## src/rtl/melody_pkg.sv

```systemverilog
// melody_pkg: shared note codes, FSM states, period table and default song
// for the melody scheduler.
package melody_pkg;

    localparam int unsigned NOTE_W    = 3;
    localparam int unsigned DUR_W     = 3;
    localparam int unsigned ENTRY_W   = NOTE_W + DUR_W;
    localparam int unsigned PER_W     = 16;
    localparam int unsigned NUM_NOTES = 7;
    localparam int unsigned DEF_LEN   = 16;

    // Note codes stored in entry[5:3]; 0 is a rest.
    localparam logic [NOTE_W-1:0] NOTE_REST = 3'd0;
    localparam logic [NOTE_W-1:0] NOTE_DO4  = 3'd1;
    localparam logic [NOTE_W-1:0] NOTE_RE4  = 3'd2;
    localparam logic [NOTE_W-1:0] NOTE_MI4  = 3'd3;
    localparam logic [NOTE_W-1:0] NOTE_FA4  = 3'd4;
    localparam logic [NOTE_W-1:0] NOTE_SOL4 = 3'd5;
    localparam logic [NOTE_W-1:0] NOTE_LA4  = 3'd6;
    localparam logic [NOTE_W-1:0] NOTE_SI4  = 3'd7;

    typedef enum logic [2:0] {
        ST_IDLE,
        ST_LOAD,
        ST_PLAY,
        ST_GAP,
        ST_DONE
    } state_t;

    // Full square-wave periods in 12 MHz clock cycles.
    localparam logic [PER_W-1:0] PER_DO4  = 16'd45866;
    localparam logic [PER_W-1:0] PER_RE4  = 16'd40863;
    localparam logic [PER_W-1:0] PER_MI4  = 16'd36404;
    localparam logic [PER_W-1:0] PER_FA4  = 16'd34361;
    localparam logic [PER_W-1:0] PER_SOL4 = 16'd30612;
    localparam logic [PER_W-1:0] PER_LA4  = 16'd27273;
    localparam logic [PER_W-1:0] PER_SI4  = 16'd24297;

    // Period of note code k lives at slice [(k-1)*PER_W +: PER_W].
    localparam logic [NUM_NOTES*PER_W-1:0] DEF_PERIODS = {
        PER_SI4, PER_LA4, PER_SOL4, PER_FA4, PER_MI4, PER_RE4, PER_DO4
    };

    function automatic logic [ENTRY_W-1:0] mk_entry(
        input logic [NOTE_W-1:0] note,
        input logic [DUR_W-1:0]  dur
    );
        return {note, dur};
    endfunction

    // Entry i lives at slice [i*ENTRY_W +: ENTRY_W]; dur 0 ends the song.
    localparam logic [DEF_LEN*ENTRY_W-1:0] DEF_SONG = {
        {((DEF_LEN - 4) * ENTRY_W){1'b0}},
        mk_entry(NOTE_REST, 3'd0),
        mk_entry(NOTE_MI4,  3'd3),
        mk_entry(NOTE_REST, 3'd1),
        mk_entry(NOTE_DO4,  3'd2)
    };

endpackage

```

## src/rtl/melody_sched_tone_div.sv

```systemverilog
// tone_div: variable-period square-wave generator, high for the first
// period/2 counts of each period; phase_rst restarts the wave at count 0.
module tone_div
    import melody_pkg::*;
(
    input  logic             clk_in,
    input  logic             rst,
    input  logic             phase_rst,
    input  logic [PER_W-1:0] period,
    output logic             sq
);

    logic [PER_W-1:0] cnt;
    logic [PER_W-1:0] half;

    assign half = period >> 1;
    assign sq   = (cnt < half);

    // Free-running period counter; a zero period simply holds at 0.
    always_ff @(posedge clk_in) begin
        if (rst || phase_rst) begin
            cnt <= '0;
        end else if (({1'b0, cnt} + (PER_W + 1)'(1)) >= {1'b0, period}) begin
            cnt <= '0;
        end else begin
            cnt <= cnt + 1'b1;
        end
    end

endmodule

```

## src/rtl/melody_sched.sv

```systemverilog
// melody_sched: plays a song ROM of (note, duration) entries as a square
// wave, with a silent gap after each note.
// Define MELODY_LOOP_EN to replay the song continuously instead of ending.
module melody_sched
    import melody_pkg::*;
#(
    parameter int unsigned TICK_DIV = 3_000_000,
    parameter int unsigned GAP_CYC  = 120_000,
    parameter int unsigned LEN      = 16,
    parameter logic [LEN*ENTRY_W-1:0]     SONG         = DEF_SONG,
    parameter logic [NUM_NOTES*PER_W-1:0] NOTE_PERIODS = DEF_PERIODS
)(
    input  logic                    clk_in,
    input  logic                    rst,
    input  logic                    start,
    input  logic                    stop,
    output logic                    tone,
    output logic                    busy,
    output logic                    done,
    output logic [$clog2(LEN)-1:0]  note_idx
);

    localparam int unsigned IDX_W = $clog2(LEN);
    localparam int unsigned TW    = (TICK_DIV > 1) ? $clog2(TICK_DIV) : 1;
    localparam int unsigned GW    = (GAP_CYC > 1) ? $clog2(GAP_CYC) : 1;

    state_t             state;
    logic [DUR_W-1:0]   remaining;
    logic [TW-1:0]      tick_cnt;
    logic [GW-1:0]      gap_cnt;
    logic [PER_W-1:0]   period_q;
    logic               tone_en;
    logic               past_end;
    logic               sq;

    logic [ENTRY_W-1:0] entry;
    logic [NOTE_W-1:0]  cur_note;
    logic [DUR_W-1:0]   cur_dur;
    logic [PER_W-1:0]   per_sel;
    logic               last_idx;

    assign entry    = SONG[note_idx*ENTRY_W +: ENTRY_W];
    assign cur_note = entry[ENTRY_W-1:DUR_W];
    assign cur_dur  = entry[DUR_W-1:0];
    assign last_idx = (note_idx == IDX_W'(LEN - 1));
    assign tone     = tone_en & sq;

    // Period lookup for the entry being loaded; rests map to period 0.
    always_comb begin
        per_sel = '0;
        if (cur_note != NOTE_REST) begin
            per_sel = NOTE_PERIODS[(int'(cur_note) - 1) * PER_W +: PER_W];
        end
    end

    // Song sequencing FSM with registered busy/done/note_idx/tone enable.
    always_ff @(posedge clk_in) begin
        if (rst) begin
            state     <= ST_IDLE;
            busy      <= 1'b0;
            done      <= 1'b0;
            note_idx  <= '0;
            remaining <= '0;
            tick_cnt  <= '0;
            gap_cnt   <= '0;
            period_q  <= '0;
            tone_en   <= 1'b0;
            past_end  <= 1'b0;
        end else if (stop) begin
            state    <= ST_IDLE;
            busy     <= 1'b0;
            done     <= 1'b0;
            note_idx <= '0;
            tone_en  <= 1'b0;
            past_end <= 1'b0;
        end else begin
            done <= 1'b0;
            case (state)
                ST_IDLE: begin
                    if (start) begin
                        state    <= ST_LOAD;
                        busy     <= 1'b1;
                        note_idx <= '0;
                        past_end <= 1'b0;
                    end
                end
                ST_LOAD: begin
                    if ((cur_dur == '0) || past_end) begin
`ifdef MELODY_LOOP_EN
                        state    <= ST_LOAD;
                        note_idx <= '0;
                        past_end <= 1'b0;
`else
                        state <= ST_DONE;
                        busy  <= 1'b0;
                        done  <= 1'b1;
`endif
                    end else begin
                        state     <= ST_PLAY;
                        period_q  <= per_sel;
                        remaining <= cur_dur;
                        tick_cnt  <= '0;
                        tone_en   <= (cur_note != NOTE_REST);
                    end
                end
                ST_PLAY: begin
                    if (tick_cnt == TW'(TICK_DIV - 1)) begin
                        tick_cnt <= '0;
                        if (remaining == DUR_W'(1)) begin
                            state   <= ST_GAP;
                            gap_cnt <= '0;
                            tone_en <= 1'b0;
                        end else begin
                            remaining <= remaining - 1'b1;
                        end
                    end else begin
                        tick_cnt <= tick_cnt + 1'b1;
                    end
                end
                ST_GAP: begin
                    if (gap_cnt == GW'(GAP_CYC - 1)) begin
                        state <= ST_LOAD;
                        // Running off the last ROM slot is flagged rather than
                        // wrapping the index, so LOAD can end the song.
                        if (last_idx) begin
                            past_end <= 1'b1;
                        end else begin
                            note_idx <= note_idx + 1'b1;
                        end
                    end else begin
                        gap_cnt <= gap_cnt + 1'b1;
                    end
                end
                ST_DONE: begin
                    state <= ST_IDLE;
                end
                default: begin
                    state <= ST_IDLE;
                    busy  <= 1'b0;
                end
            endcase
        end
    end

    tone_div u_tone_div (
        .clk_in    (clk_in),
        .rst       (rst),
        .phase_rst (state == ST_LOAD),
        .period    (period_q),
        .sq        (sq)
    );

endmodule
```

## config.mk

```make
export PLATFORM = asap7
export DESIGN_NAME = melody_sched
export DESIGN_NICKNAME = d
export VERILOG_FILES = /design/src/rtl/melody_pkg.sv /design/src/rtl/melody_sched_tone_div.sv /design/src/rtl/melody_sched.sv
export SDC_FILE = /design/constraint.sdc
export NUM_CORES = 1
export LEC_CHECK = 0
export BUFFER_PORTS_ARGS = -buffer_cell BUFx3_ASAP7_75t_R
export CORE_ASPECT_RATIO = 0.75
export CORE_MARGIN = 0.75
export CORE_UTILIZATION = 60
export CORNER = BC
export CTS_BUF_LIST = BUFx16f_ASAP7_75t_R
export CTS_CLUSTER_SIZE = 8
export DETAILED_ROUTE_END_ITERATION = 8
export PLACE_DENSITY = 0.9
export REMOVE_ABC_BUFFERS = 1
export SLEW_MARGIN = 20
export SYNTH_ARGS = -nofsm -noshare
export SYNTH_HDL_FRONTEND = slang
export SYNTH_SLANG_ARGS = --single-unit
```

## constraint.sdc

```tcl
# times in ps, capacitances in fF
create_clock -name clk_in -period 360 [get_ports clk_in]
set_input_delay 0 -clock clk_in [delete_from_list [all_inputs] [get_ports clk_in]]
set_output_delay 0 -clock clk_in [all_outputs]
set_load 0.5 [all_outputs]
```

# After elaboration in Yosys (flattened, before gate mapping)
# Index checks and enable logic that the tools add are counted.
dict set report word_totals {
  regBits 85
  word_cells 101
}
dict set report classes {
  n_reduce_logical 21
  n_mul 1
  bitwise_logic 5
  magnitude_cmp 2
  n_addsub 7
  n_eq_ne 18
  n_mux 34
  shift 2
}
# op n
set ops {}
lappend ops {{variable part select 112 x 33 -> 16 bit, first input constant} 1}
lappend ops {{variable part select 96 x 8 -> 6 bit, first input constant} 1}
lappend ops {{two-way mux 17 bit} 3}
lappend ops {{two-way mux 22 bit} 2}
lappend ops {{case mux 22 bit (2 select lines)} 1}
lappend ops {{case mux 17 bit (2 select lines)} 1}
lappend ops {{two-way mux 3 bit} 8}
lappend ops {{adder 22 x 1 -> 22 bit, second input constant} 1}
lappend ops {{== test 22 bit, second input constant} 1}
lappend ops {{inequality test 2 bit, second input constant} 10}
lappend ops {{adder 16 x 1 -> 17 bit, second input constant} 1}
lappend ops {{adder 17 x 1 -> 17 bit, second input constant} 1}
lappend ops {{== test 17 bit, second input constant} 1}
lappend ops {{greater-or-equal comparator 17 x 16 -> 1 bit} 1}
lappend ops {{adder 16 x 1 -> 16 bit, second input constant} 1}
lappend ops {{less-than comparator 16 x 15 -> 1 bit} 1}
lappend ops {{two-way mux 16 bit} 1}
lappend ops {{AND reduction 4 bit} 4}
lappend ops {{two-way mux 4 bit} 3}
lappend ops {{case mux 3 bit (4 select lines)} 1}
lappend ops {{AND reduction 5 bit} 2}
lappend ops {{two-way mux 1 bit} 9}
lappend ops {{AND reduction 3 bit} 3}
lappend ops {{case mux 4 bit (2 select lines)} 1}
lappend ops {{other kinds (19)} 31}

# Longest topological paths before layout
# Gate-level depths: netlist of run 1.
dict set report depth {
  word_depth 6
  ltp_mapped 12
  depth_no_buf 8
}

# Hierarchy
# A second synthesis of run 1 with hierarchy kept.
dict set report hier_totals {
  hier_cells 597
  area_unflattened_um2 75.029
}
# mod cells_each area_each_um2 seq_area_each_um2 instances
set by_module_without_submodules {}
lappend by_module_without_submodules {melody_sched 381 48.522 18.079 1}
lappend by_module_without_submodules {tone_div 216 26.506 4.666 1}

# Worst setup path before layout of run 1
# Ideal clock, no wire load.
dict set report synth_timing {
  kind {register to register}
  start {register u_tone_div.cnt[2]}
  end {register u_tone_div.cnt[11]}
  setup_ps 15.3
  stages_incl_launch_ff 13
  setup_slack_ps 51.6
  required_time_ps 344.7
  period_less_slack_ps 308.4
  arrival_ps 293.1
  cell_sequence {DFFHQNx1 -> BUFx6f -> OR5x1 -> BUFx6f -> NOR3x2 -> XNOR2x2 -> XNOR2x2 -> OA211x2 -> AO221x1 -> OR3x1 -> BUFx6f -> BUFx12f -> NOR2x2}
}
dict set report synth_between {
  elab_chain_len 3
  word_cells_on_any_way 4
  classes_between {2 x add/sub; 1 x order compare; 1 x reduce/logical}
}
# item line
set synth_rtl {}
lappend synth_rtl {{from (decl)} melody_sched_tone_div.sv:13} ;# logic [PER_W-1:0] cnt;
lappend synth_rtl {{from (signal assigned)} melody_sched_tone_div.sv:26} ;# cnt <= cnt + 1'b1;
lappend synth_rtl {{adder 16 x 1 -> 17 bit} melody_sched_tone_div.sv:23} ;# end else if (({1'b0, cnt} + (PER_W + 1)'(1)) >= {1'b0, period}) begin
lappend synth_rtl {{greater-or-equal comparator 17 x 16 -> 1 bit} melody_sched_tone_div.sv:23}
lappend synth_rtl {{OR reduction 2 bit (no source line)} --}
# Parallel ways exist; a longest one is shown, timed or not.
# A chain may end at the register's enable or synchronous reset.

# Worst setup path in the final report of run 1
dict set report layout_timing {
  start {register u_tone_div.cnt[5]}
  end {register u_tone_div.cnt[8]}
}
# The elaborated chain is that of the path after synthesis.

==> out/results.tsv, run 1 <==
stage	metric	value	unit
floorplanning	rows	34	
clock_tree	cts-root-buf	BUFx16f	
floorplanning	die_h	10.8	um
run_status	status	completed	
global_routing	grt_pass1_vias	4361	
sta	hold_viol	0	
critical_path	critical_path.cell_chain	OR3x4 -> NOR3x2 -> XNOR2x2 -> XNOR2x2 -> OA211x2 -> AO221x1 -> OR3x1 -> BUFx6f -> NOR3x1	
synth	synth_cell_types	45	
finish	fin_area	73.9	um^2
floorplanning	die-area	151	um^2
route	routed_wl	1.14	mm
route	vias	4761	
route	drtIter0Drc	107	
sta	drv_slew	0	
clock_tree	clk_path_buf_depth	2	
clock_tree	path_clk_slew	10	ps
clock_tree	cts_buffers	9	
floorplanning	die_w	13.9	um
route	dr_wl_m3	576	um
route	dr.pass1.iters	4	
synth	synth-xor-area-share	8.10	%
placement	io_buffers	10	
hold_path	hp-class	input port to register	
sta	finalCriticalPeriod	320	ps
floorplanning	start_util	61.2	%
sta	timing.final.ws_setup	39.7	ps
clock_tree	clk_latency	41	ps
sta	period_share	89.0	%
clock_tree	cts_tree	done	
clock_tree	ctsHtreeMaxLevel	3	
finish	fin_cells	618	
critical_path	r2r-start	u_tone_div.cnt[5]	
floorplanning	io_pins	11	
sta	fin_skew	6.13	ps
sta	clock.fmax	3120	MHz
route	wl_m2	444	um
critical_path	cp.arrival	344	ps
route	drc	0	
power	total_power	813	uW
sta	relSlewSlack	74.3	%
flow_run	drv_cap	0	
synth	yosys.area.top_type	DFFHQNx1	
placement	place_area	70.0	um^2
hold_path	holdPathEnd	gap_cnt[0]	
sta	tightest_slew	82.4	ps
sta	whs	2.43	ps
route	m4_length	106	um
sta	setup_violations	0	
critical_path	start_kind	register	
power	p_leak	49.7	nW
finish	area_growth	6.36	%
synth	synth_area_leaders	DFFHQNx1 33%, XNOR2x2 5.1%, AND3x1 4.9%	
route	drtAntennaViolNets	0	
finish	finalNetCount	549	
hold_path	hold_path_startpoint	rst	
synth	synthAdderAreaFrac	1.13	%
global_routing	grt_pass1_wl	1.92	mm
floorplanning	core_area	114	um^2
critical_path	path_buf_inv	1	
route	vias_per_cell	7.70	
clock_tree	ctsResizeCount	0	
synth	ys_seq_area_share	32.8	%
hold_path	holdPathStages	4	
critical_path	path_max_fanout	15	
synth	netlist_area	69.4	um^2
synth	synthFlopType	DFFHQNx1	
global_routing	track_usage	9.80	%
synth	ys_async_sr_fraction	0	%
critical_path	path_common_cell	XNOR2x2	
power	power_density	11000	mW/mm^2
critical_path	rr_worst_depth	9	
critical_path	cp_data_required_time	384	ps
critical_path	slowest_delay	56	ps
critical_path	rr_endpoint	u_tone_div.cnt[8]	
clock_tree	cts.sinks	78	
global_routing	gr-total-overflow	0	
synth	post_synth.cell_area_avg	0.129	um^2
synth	synth_cells	540	
synth	yosys.area_share.simple	32.0	%
synth	ys_warn_count	1	
global_routing	grt_max_degree	17	
sta	rsz0062_at_grt	false	
finish	finish.utilization	65.1	%
power	irDropWorstVdd	4200	uV
critical_path	cp_slowest_cell	DFFHQNx1	
critical_path	critical_path_class	register to register	
critical_path	reg2reg_slack	40	ps
critical_path	crit_path_end_kind	register	
synth	synth_compound_gate_area_share	17.5	%
synth	synth_comb_area_leader	simple AND/OR/NAND/NOR gates	
finish	final_layout_size_suffix_gt1_share	32.7	%
route	avgRoutedWirePerCell	1.85	um
placement	dp_cells	598	
finish	num_antenna_cells	0	
placement	dp_hpwl	830	um
placement	gp_congestion	0.582	
placement	dpl_worst_slack	46.7	ps
sta	tns	0	ps
critical_path	crit_family	simple AND/OR/NAND/NOR gates	
synth	ys_seq_elements	78	
synth	synth_top_area_share	32.8	%
-- power by group --
part	internal, mW	switching [mW]	leakage [nW]
Sequential	0.334	0.00355	12.8
Combinational	0.0310	0.0385	33.4
Clock	0.258	0.148	3.52
Total	0.623	0.190	49.7
-- worst reg2reg max path, stage delays in order (launching register included) --
cell	delay [ps]
DFFHQNx1	56
OR3x4	48
NOR3x2	24
XNOR2x2	32
XNOR2x2	25
OA211x2	27
AO221x1	25
OR3x1	25
BUFx6f	21
NOR3x1	23
-- registers in the layout, summed over array words and instances (netlist names), 3 cells and up --
register	count
tick_cnt	22
gap_cnt	17
u_tone_div.cnt	16
period_q	6
note_idx	4
entry	3
remaining	3
state	3
-- cell usage after synthesis, types with 2 or more instances --
master,count
AND2x2,26
INVx1,56
AO22x1,3
NOR2x2,10
NOR3x1,2
XNOR2x2,22
MAJx2,6
AND3x1,39
OR2x2,14
NOR2x1,18
OR3x1,35
BUFx8,4
BUFx3,5
AO21x1,26
OR4x1,21
AO32x1,2
NAND2x2,2
XOR2x2,12
BUFx6f,5
NAND2x1,35
AOI21x1,7
DFFHQNx1,78
OA211x2,19
AND5x1,2
AOI22x1,3
OR5x1,10
NAND3x1,2
BUFx2,15
OA21x2,15
AND4x1,3
OR3x4,5
OA222x2,3
AOI211x1,3
AO221x1,3
OAI21x1,19
-- what timing repair did --
item                                    CTS  global route
setup buffers                             0             0
endpoints found under the setup margin    0             0
hold buffers                              4             0
hold endpoints to repair                  7             0
-- final cells by class --
class | instances | area (um^2)
timing repair buffer | 26 | 2.27
inverter | 56 | 2.45
sequential | 78 | 22.7
fill | 511 | 39.7
clock buffer | 10 | 3.21
tap | 68 | 1.98
multi-input combinational | 374 | 40.8
clock inverter | 6 | 0.408
-- layer usage --
layer	vias to the layer above	track usage, %	part of all wire [%]
M1	1878	-	-
M2	2587	22.4	39
M3	275	20.5	50
M4	21	2.52	9.3
M5	0	1.86	1.2
M6	0	0	0
M7	-	0	0
-- logic make-up after synthesis --
family          after synthesis
buf+inv                      88
simple gates                227
flops                        78
compound gates              106
fa+ha+maj                     6
xor+xnor                     35
-- cell usage in the layout (no fill, tap or decap), drive strengths merged, types with 2 or more instances in the layout --
master,instances
OR5,10
XNOR2,23
NOR2,28
AOI22,3
OR4,22
AND4,3
NOR3,3
BUF,36
XOR2,12
AND3,39
NAND2,37
OA222,3
OA211,19
OR3,40
DFFHQN,78
AO22,3
OR2,14
AO221,3
OA21,15
OAI21,19
AO21,26
AOI21,7
MAJ,6
INV,62
AOI211,3
NAND3,2
AND2,26
AND5,3
AO32,2
-- worst max path at each step --
stage	from	end	slack, ps	cells past startpoint
global placement	u_tone_div.cnt[5]	u_tone_div.cnt[1]	52	9
CTS	u_tone_div.cnt[5]	u_tone_div.cnt[8]	44	9
global route	u_tone_div.cnt[5]	u_tone_div.cnt[8]	35	9
finish	u_tone_div.cnt[5]	u_tone_div.cnt[8]	40	9
detailed placement	u_tone_div.cnt[5]	u_tone_div.cnt[1]	47	9
floorplan	u_tone_div.cnt[1]	u_tone_div.cnt[8]	-12	8
No activity file was read; power rests on OpenSTA's default activity.
==> run 2: changes to the inputs <==
GPL_TIMING_DRIVEN = 0   (was unset)
==> out/results.tsv, run 2 (synthesized netlist as in run 1, its figures left out) <==
stage	metric	value	unit	change
run_status	status	completed		unchanged
route	drtIter0Drc	113		was 107
critical_path	slowest_delay	60	ps	was 56 ps
finish	finish.utilization	64.4	%	was 65.1%
finish	final_layout_size_suffix_gt1_share	33.0	%	was 32.7%
finish	final_cell_mix	76 x DFFHQNx1, 56 x INVx1, 39 x AND3x1		was 78 x DFFHQNx1, 56 x INVx1, 39 x AND3x1
finish	fin_cells	611		was 618
floorplanning	start_util	61.2	%	unchanged
critical_path	path_max_fanout	11		was 15
route	vias	4726		was 4761
power	p_leak	48.8	nW	was 49.7 nW
global_routing	grt_pass1_wl	1.93	mm	was 1.92 mm
route	m4_length	117	um	was 106 um
finish	area_growth	5.21	%	was 6.36%
power	switching_power	189	uW	was 190 uW
floorplanning	die_w	13.9	um	unchanged
finish	reg_top3	tick_cnt x22, gap_cnt x17, u_tone_div.cnt x16		unchanged
critical_path	cp_slowest_cell	DFFHQNx1		unchanged
flow_run	drv_cap	0		unchanged
power	switching_share	24.0	%	was 23.4%
critical_path	critical_path_class	register to register		unchanged
power	irDropWorstVdd	4130	uV	was 4200 uV
critical_path	path_common_cell	OR5x1		was XNOR2x2
sta	setup_violations	0		unchanged
sta	rsz0062_at_grt	false		unchanged
sta	tns	0	ps	unchanged
floorplanning	core_area	114	um^2	unchanged
sta	finalCriticalPeriod	351	ps	was 320 ps
power	power_density	10800	mW/mm^2	was 11000 mW/mm^2
placement	dp_cells	586		was 598
route	routed_wl	1.17	mm	was 1.14 mm
placement	gp_congestion	0.581		was 0.582
critical_path	path_buf_inv	1		unchanged
sta	period_share	97.5	%	was 89.0%
floorplanning	rows	34		unchanged
route	drc	0		unchanged
sta	hold_viol	0		unchanged
sta	drv_slew	0		unchanged
sta	relSlewSlack	65.8	%	was 74.3%
finish	largest_register_ffs	22		unchanged
power	p_comb_share	7.9	%	was 8.6%
sta	timing.final.ws_setup	8.84	ps	was 39.7 ps
finish	num-fill-cells	483		was 511
sta	fin_skew	4.39	ps	was 6.13 ps
clock_tree	clk_path_buf_depth	2		unchanged
clock_tree	cts_buffers	9		unchanged
global_routing	gr-total-overflow	0		unchanged
sta	clock.fmax	2850	MHz	was 3120 MHz
critical_path	crit_path_end_kind	register		unchanged
global_routing	grt_max_degree	19		was 17
sta	whs	3.30	ps	was 2.43 ps
route	dr.pass1.iters	4		unchanged
placement	dpl_worst_slack	-38.9	ps	was 46.7 ps
route	dr_wl_m3	590	um	was 576 um
finish	finalNetCount	542		was 549
sta	tightest_slew	109	ps	was 82.4 ps
placement	dp_hpwl	822	um	was 830 um
route	drtAntennaViolNets	0		unchanged
power	p_int	598	uW	was 623 uW
global_routing	track_usage	9.90	%	was 9.80%
clock_tree	path_clk_slew	11	ps	was 10 ps
global_routing	grt_pass1_vias	4227		was 4361
placement	place_area	68.8	um^2	was 70.0 um^2
route	wl_m2	442	um	was 444 um
route	vias_per_cell	7.73		was 7.70
clock_tree	cts-root-buf	BUFx16f		unchanged
critical_path	cp_data_required_time	387	ps	was 384 ps
floorplanning	io_pins	11		unchanged
placement	io_buffers	10		unchanged
power	power.share.clock	48.6	%	was 49.9%
finish	num_antenna_cells	0		unchanged
power	pwr-share-seq	43.5	%	was 41.5%
clock_tree	cts.sinks	78		unchanged
clock_tree	ctsHtreeMaxLevel	3		unchanged
clock_tree	cts_tree	done		unchanged
floorplanning	die-area	151	um^2	unchanged
floorplanning	die_h	10.8	um	unchanged
critical_path	cp.arrival	379	ps	was 344 ps
finish	final_common_cell	DFFHQNx1		unchanged
critical_path	start_kind	register		unchanged
critical_path	critical_path.cell_chain	INVx1 -> OR5x1 -> AO21x2 -> OR5x2 -> OR2x2 -> OR5x1 -> XOR2x2 -> AND2x2		was OR3x4 -> NOR3x2 -> XNOR2x2 -> XNOR2x2 -> OA211x2 -> AO221x1 -> OR3x1 -> BUFx6f -> NOR3x1
clock_tree	clk_latency	39	ps	was 41 ps
finish	fin_area	73.1	um^2	was 73.9 um^2
finish	largest_register	tick_cnt		unchanged
critical_path	crit_family	simple AND/OR/NAND/NOR gates		unchanged
hold_path	hp-class	input port to register		unchanged
route	avgRoutedWirePerCell	1.91	um	was 1.85 um
power	total_power	786	uW	was 813 uW
-- run 2: what timing repair did --
action / CTS / global route
setup buffers: 0 / 4
resized for setup: 3 / 4
pin swaps: 0 / 1
hold buffers: 5 / 0
endpoints found under the hold margin: 8 / 0
endpoints found under the setup margin: 16 / 16
-- run 2: cell type report --
class	instances	area, um^2	area share (%)
well taps	68	1.98	2.71
repair buffers	19	1.59	2.18
multi-input cells	374	40.9	56.0
flip-flops and latches	78	22.8	31.2
clock inverters	7	0.496	0.679
clock buffers	9	2.89	3.95
inverters	56	2.45	3.35
-- run 2: power groups by stage --
| stage | sequential (mW) | clock (mW) | combinational [mW] |
|---|---|---|---|
| 3_3_place_gp | 0.350 | 0 | 0.0590 |
| 2_1_floorplan | 0.349 | 0 | 0.0520 |
| 6_report | 0.342 | 0.382 | 0.0618 |
| 4_1_cts | 0.342 | 0.384 | 0.0611 |
| 3_5_place_dp | 0.350 | 0 | 0.0599 |
| 5_1_grt | 0.342 | 0.394 | 0.0641 |
-- run 2: worst min-delay path, stage by stage --
cell and delay [ps]:
BUFx2 10, BUFx3 15, BUFx2 18, AOI21x1 7
-- run 2: path summary, 6_finish.rpt --
kind	from	end	slack (ps)	cells past startpoint
setup / recovery	state[2]	tick_cnt[21]	9	8
hold / removal	rst	tick_cnt[5]	3	4
setup reg to reg	state[2]	tick_cnt[21]	9	8
hold reg to reg	past_end	past_end	41	1
-- run 2: per-layer routing --
layer	vias to the layer above	part of all wire (%)	GRT usage, %
M7	-	0	0
M6	0	0	0
M5	0	1.4	2.01
M4	18	10	2.65
M3	271	51	20.3
M2	2573	38	22.9
M1	1864	-	-
==> run 3: changes to the inputs <==
ABC_AREA = 1   (was unset)
==> out/results.tsv, run 3 <==
stage	metric	value	unit	change
run_status	status	completed		unchanged
critical_path	path_max_fanout	8		was 11
clock_tree	clk_path_buf_depth	2		unchanged
clock_tree	cts.sinks	78		unchanged
clock_tree	cts-root-buf	BUFx16f		unchanged
placement	dp_hpwl	1.04	mm	was 822 um
clock_tree	ctsHtreeMaxLevel	3		unchanged
route	vias	5501		was 4726
finish	reg_top3	tick_cnt x22, gap_cnt x17, u_tone_div.cnt x16		unchanged
power	total_power	939	uW	was 786 uW
global_routing	grt_pass1_vias	5231		was 4227
critical_path	cp_data_required_time	391	ps	was 387 ps
critical_path	cp-startpoint	u_tone_div.cnt[0]		was state[2]
sta	timing.final.ws_setup	14.5	ps	was 8.84 ps
synth	yosysMostFrequentCell	INVx1		was DFFHQNx1
floorplanning	rows	37		was 34
sta	relSlewSlack	70.4	%	was 65.8%
clock_tree	clk_latency	39	ps	about the same
synth	synth_cell_types	37		was 45
placement	dpl_worst_slack	-38.6	ps	was -38.9 ps
synth	yosys.area.top_type	DFFHQNx1		unchanged
floorplanning	core_area	134	um^2	was 114 um^2
finish	finalNetCount	688		was 542
clock_tree	cts_buffers	9		unchanged
route	drtIter0Drc	131		was 113
finish	num_antenna_cells	0		unchanged
sta	clock.fmax	2890	MHz	was 2850 MHz
floorplanning	start_util	60.6	%	was 61.2%
sta	period_share	96.0	%	was 97.5%
sta	hold_viol	0		unchanged
synth	post_synth.cell_area_avg	0.120	um^2	was 0.129 um^2
synth	ys_warn_count	1		unchanged
route	vias_per_cell	7.21		was 7.73
global_routing	track_usage	10.5	%	was 9.90%
hold_path	hp-class	input port to register		unchanged
route	avgRoutedWirePerCell	1.85	um	was 1.91 um
synth	ys_seq_elements	78		unchanged
floorplanning	die_h	11.6	um	was 10.8 um
synth	synthFlopType	DFFHQNx1		unchanged
global_routing	grt_pass1_wl	2.39	mm	was 1.93 mm
finish	final_common_cell	INVx1		was DFFHQNx1
synth	ys_seq_area_share	28.0	%	was 32.8%
clock_tree	path_clk_slew	9	ps	was 11 ps
power	p_leak	55.4	nW	was 48.8 nW
floorplanning	io_pins	11		unchanged
floorplanning	die-area	173	um^2	was 151 um^2
synth	netlist_area	81.1	um^2	was 69.4 um^2
power	irDropWorstVdd	3560	uV	was 4130 uV
critical_path	r2r-start	u_tone_div.cnt[0]		was state[2]
clock_tree	cts_tree	done		unchanged
synth	synth_top_area_share	28.0	%	was 32.8%
hold_path	hold_path_startpoint	rst		unchanged
global_routing	gr-total-overflow	0		unchanged
finish	largest_register_ffs	22		unchanged
finish	finish.utilization	64.8	%	was 64.4%
sta	finalCriticalPeriod	345	ps	was 351 ps
synth	ys_async_sr_fraction	0	%	unchanged
critical_path	crit_path_end_kind	register		unchanged
floorplanning	die_w	14.9	um	was 13.9 um
finish	final_cell_mix	113 x INVx1, 83 x NAND2x1, 78 x DFFHQNx1		was 76 x DFFHQNx1, 56 x INVx1, 39 x AND3x1
placement	io_buffers	10		unchanged
route	drtAntennaViolNets	0		unchanged
critical_path	reg2reg_slack	15	ps	was 9 ps
sta	tightest_slew	94.7	ps	was 109 ps
critical_path	critical_path_class	register to register		unchanged
finish	final_layout_size_suffix_gt1_share	21.0	%	was 33.0%
synth	synthTopCellsByCount	112 x INVx1, 83 x NAND2x1, 78 x DFFHQNx1		was 78 x DFFHQNx1, 56 x INVx1, 39 x AND3x1
route	routed_wl	1.41	mm	was 1.17 mm
synth	synth_cells	677		was 540
sta	rsz0062_at_grt	false		unchanged
synth	synth_area_leaders	DFFHQNx1 28%, NAND2x1 9.0%, NOR2x1 6.7%		was DFFHQNx1 33%, XNOR2x2 5.1%, AND3x1 4.9%
route	drc	0		unchanged
sta	setup_violations	0		unchanged
power	power_density	10800	mW/mm^2	about the same
finish	largest_register	tick_cnt		unchanged
placement	gp_congestion	0.552		was 0.581
critical_path	cp.arrival	376	ps	was 379 ps
finish	area_growth	6.94	%	was 5.21%
sta	drv_slew	0		unchanged
sta	fin_skew	4.84	ps	was 4.39 ps
flow_run	drv_cap	0		unchanged
route	dr.pass1.iters	4		unchanged
global_routing	grt_max_degree	24		was 19
critical_path	start_kind	register		unchanged
## run 3: cell families (layout without fill, tap and decap cells)
group	after synthesis	in the layout	synth area share, %
flops	78	78	28.0
compound gates	141	141	19.6
buf+inv	135	147	8.68
simple gates	293	293	37.9
fa+ha+maj	4	4	0.647
xor+xnor	26	26	5.18
## run 3: power breakdown
| group | switching (mW) | internal [mW] |
|---|---|---|
| Sequential | 0.0103 | 0.338 |
| Clock | 0.151 | 0.259 |
| Combinational | 0.114 | 0.0661 |
| Total | 0.276 | 0.663 |
## run 3: metal layers
| layer | routed length (um) | up-vias | global-route usage (%) |
|---|---|---|---|
| M2 | 535 | 2973 | 24.6 |
| M5 | 19 | 0 | 2.08 |
| M1 | - | 2191 | - |
| M6 | 0 | 0 | 0 |
| M7 | 0 | - | 0 |
| M3 | 702 | 314 | 21.4 |
| M4 | 151 | 23 | 2.68 |
## run 3: worst max-delay path: stages, from the launching register on
cell and delay [ps]:
DFFHQNx1 58, NOR2x2 29, NAND2x2 26, NOR2x2 24, NAND2x2 26, NOR2x2 11, XOR2x2 31, XOR2x2 31
NAND3x1 10, AOI21x1 40, BUFx10 33, NOR3x1 10
## run 3: per-stage QoR
step	std cells	hold WS (ps)	TNS, ps	cell area, um^2
6_report	763	8.09	0	86.8
5_1_grt	763	8.08	0	86.8
4_1_cts	763	8.12	0	86.8
3_5_place_dp	741	27.1	-611	82.5
3_3_place_gp	739	27.4	-516	82.1
2_1_floorplan	655	-5.27	-92.0	79.0
## run 3: timing repair
action	4_1_cts	5_1_grt
hold endpoints to repair	16	0
hold buffers	4	0
setup buffers	2	0
gates resized for setup	1	0
endpoints found under the setup margin	20	0
## run 3: cell type report
type                       instances  area [um^2]
multi-input combinational        464         51.4
sequential                        78         22.7
timing repair buffer              18         1.87
clock inverter                     6        0.423
inverter                         113         4.96
clock buffer                      10         3.21
tap                               74         2.16
fill                             574         47.0
## run 3: final timing paths
path	to	cells past startpoint
max reg2reg	u_tone_div.cnt[2]	11
max	u_tone_div.cnt[2]	11
min	period_q[5]	4
min reg2reg	past_end	1
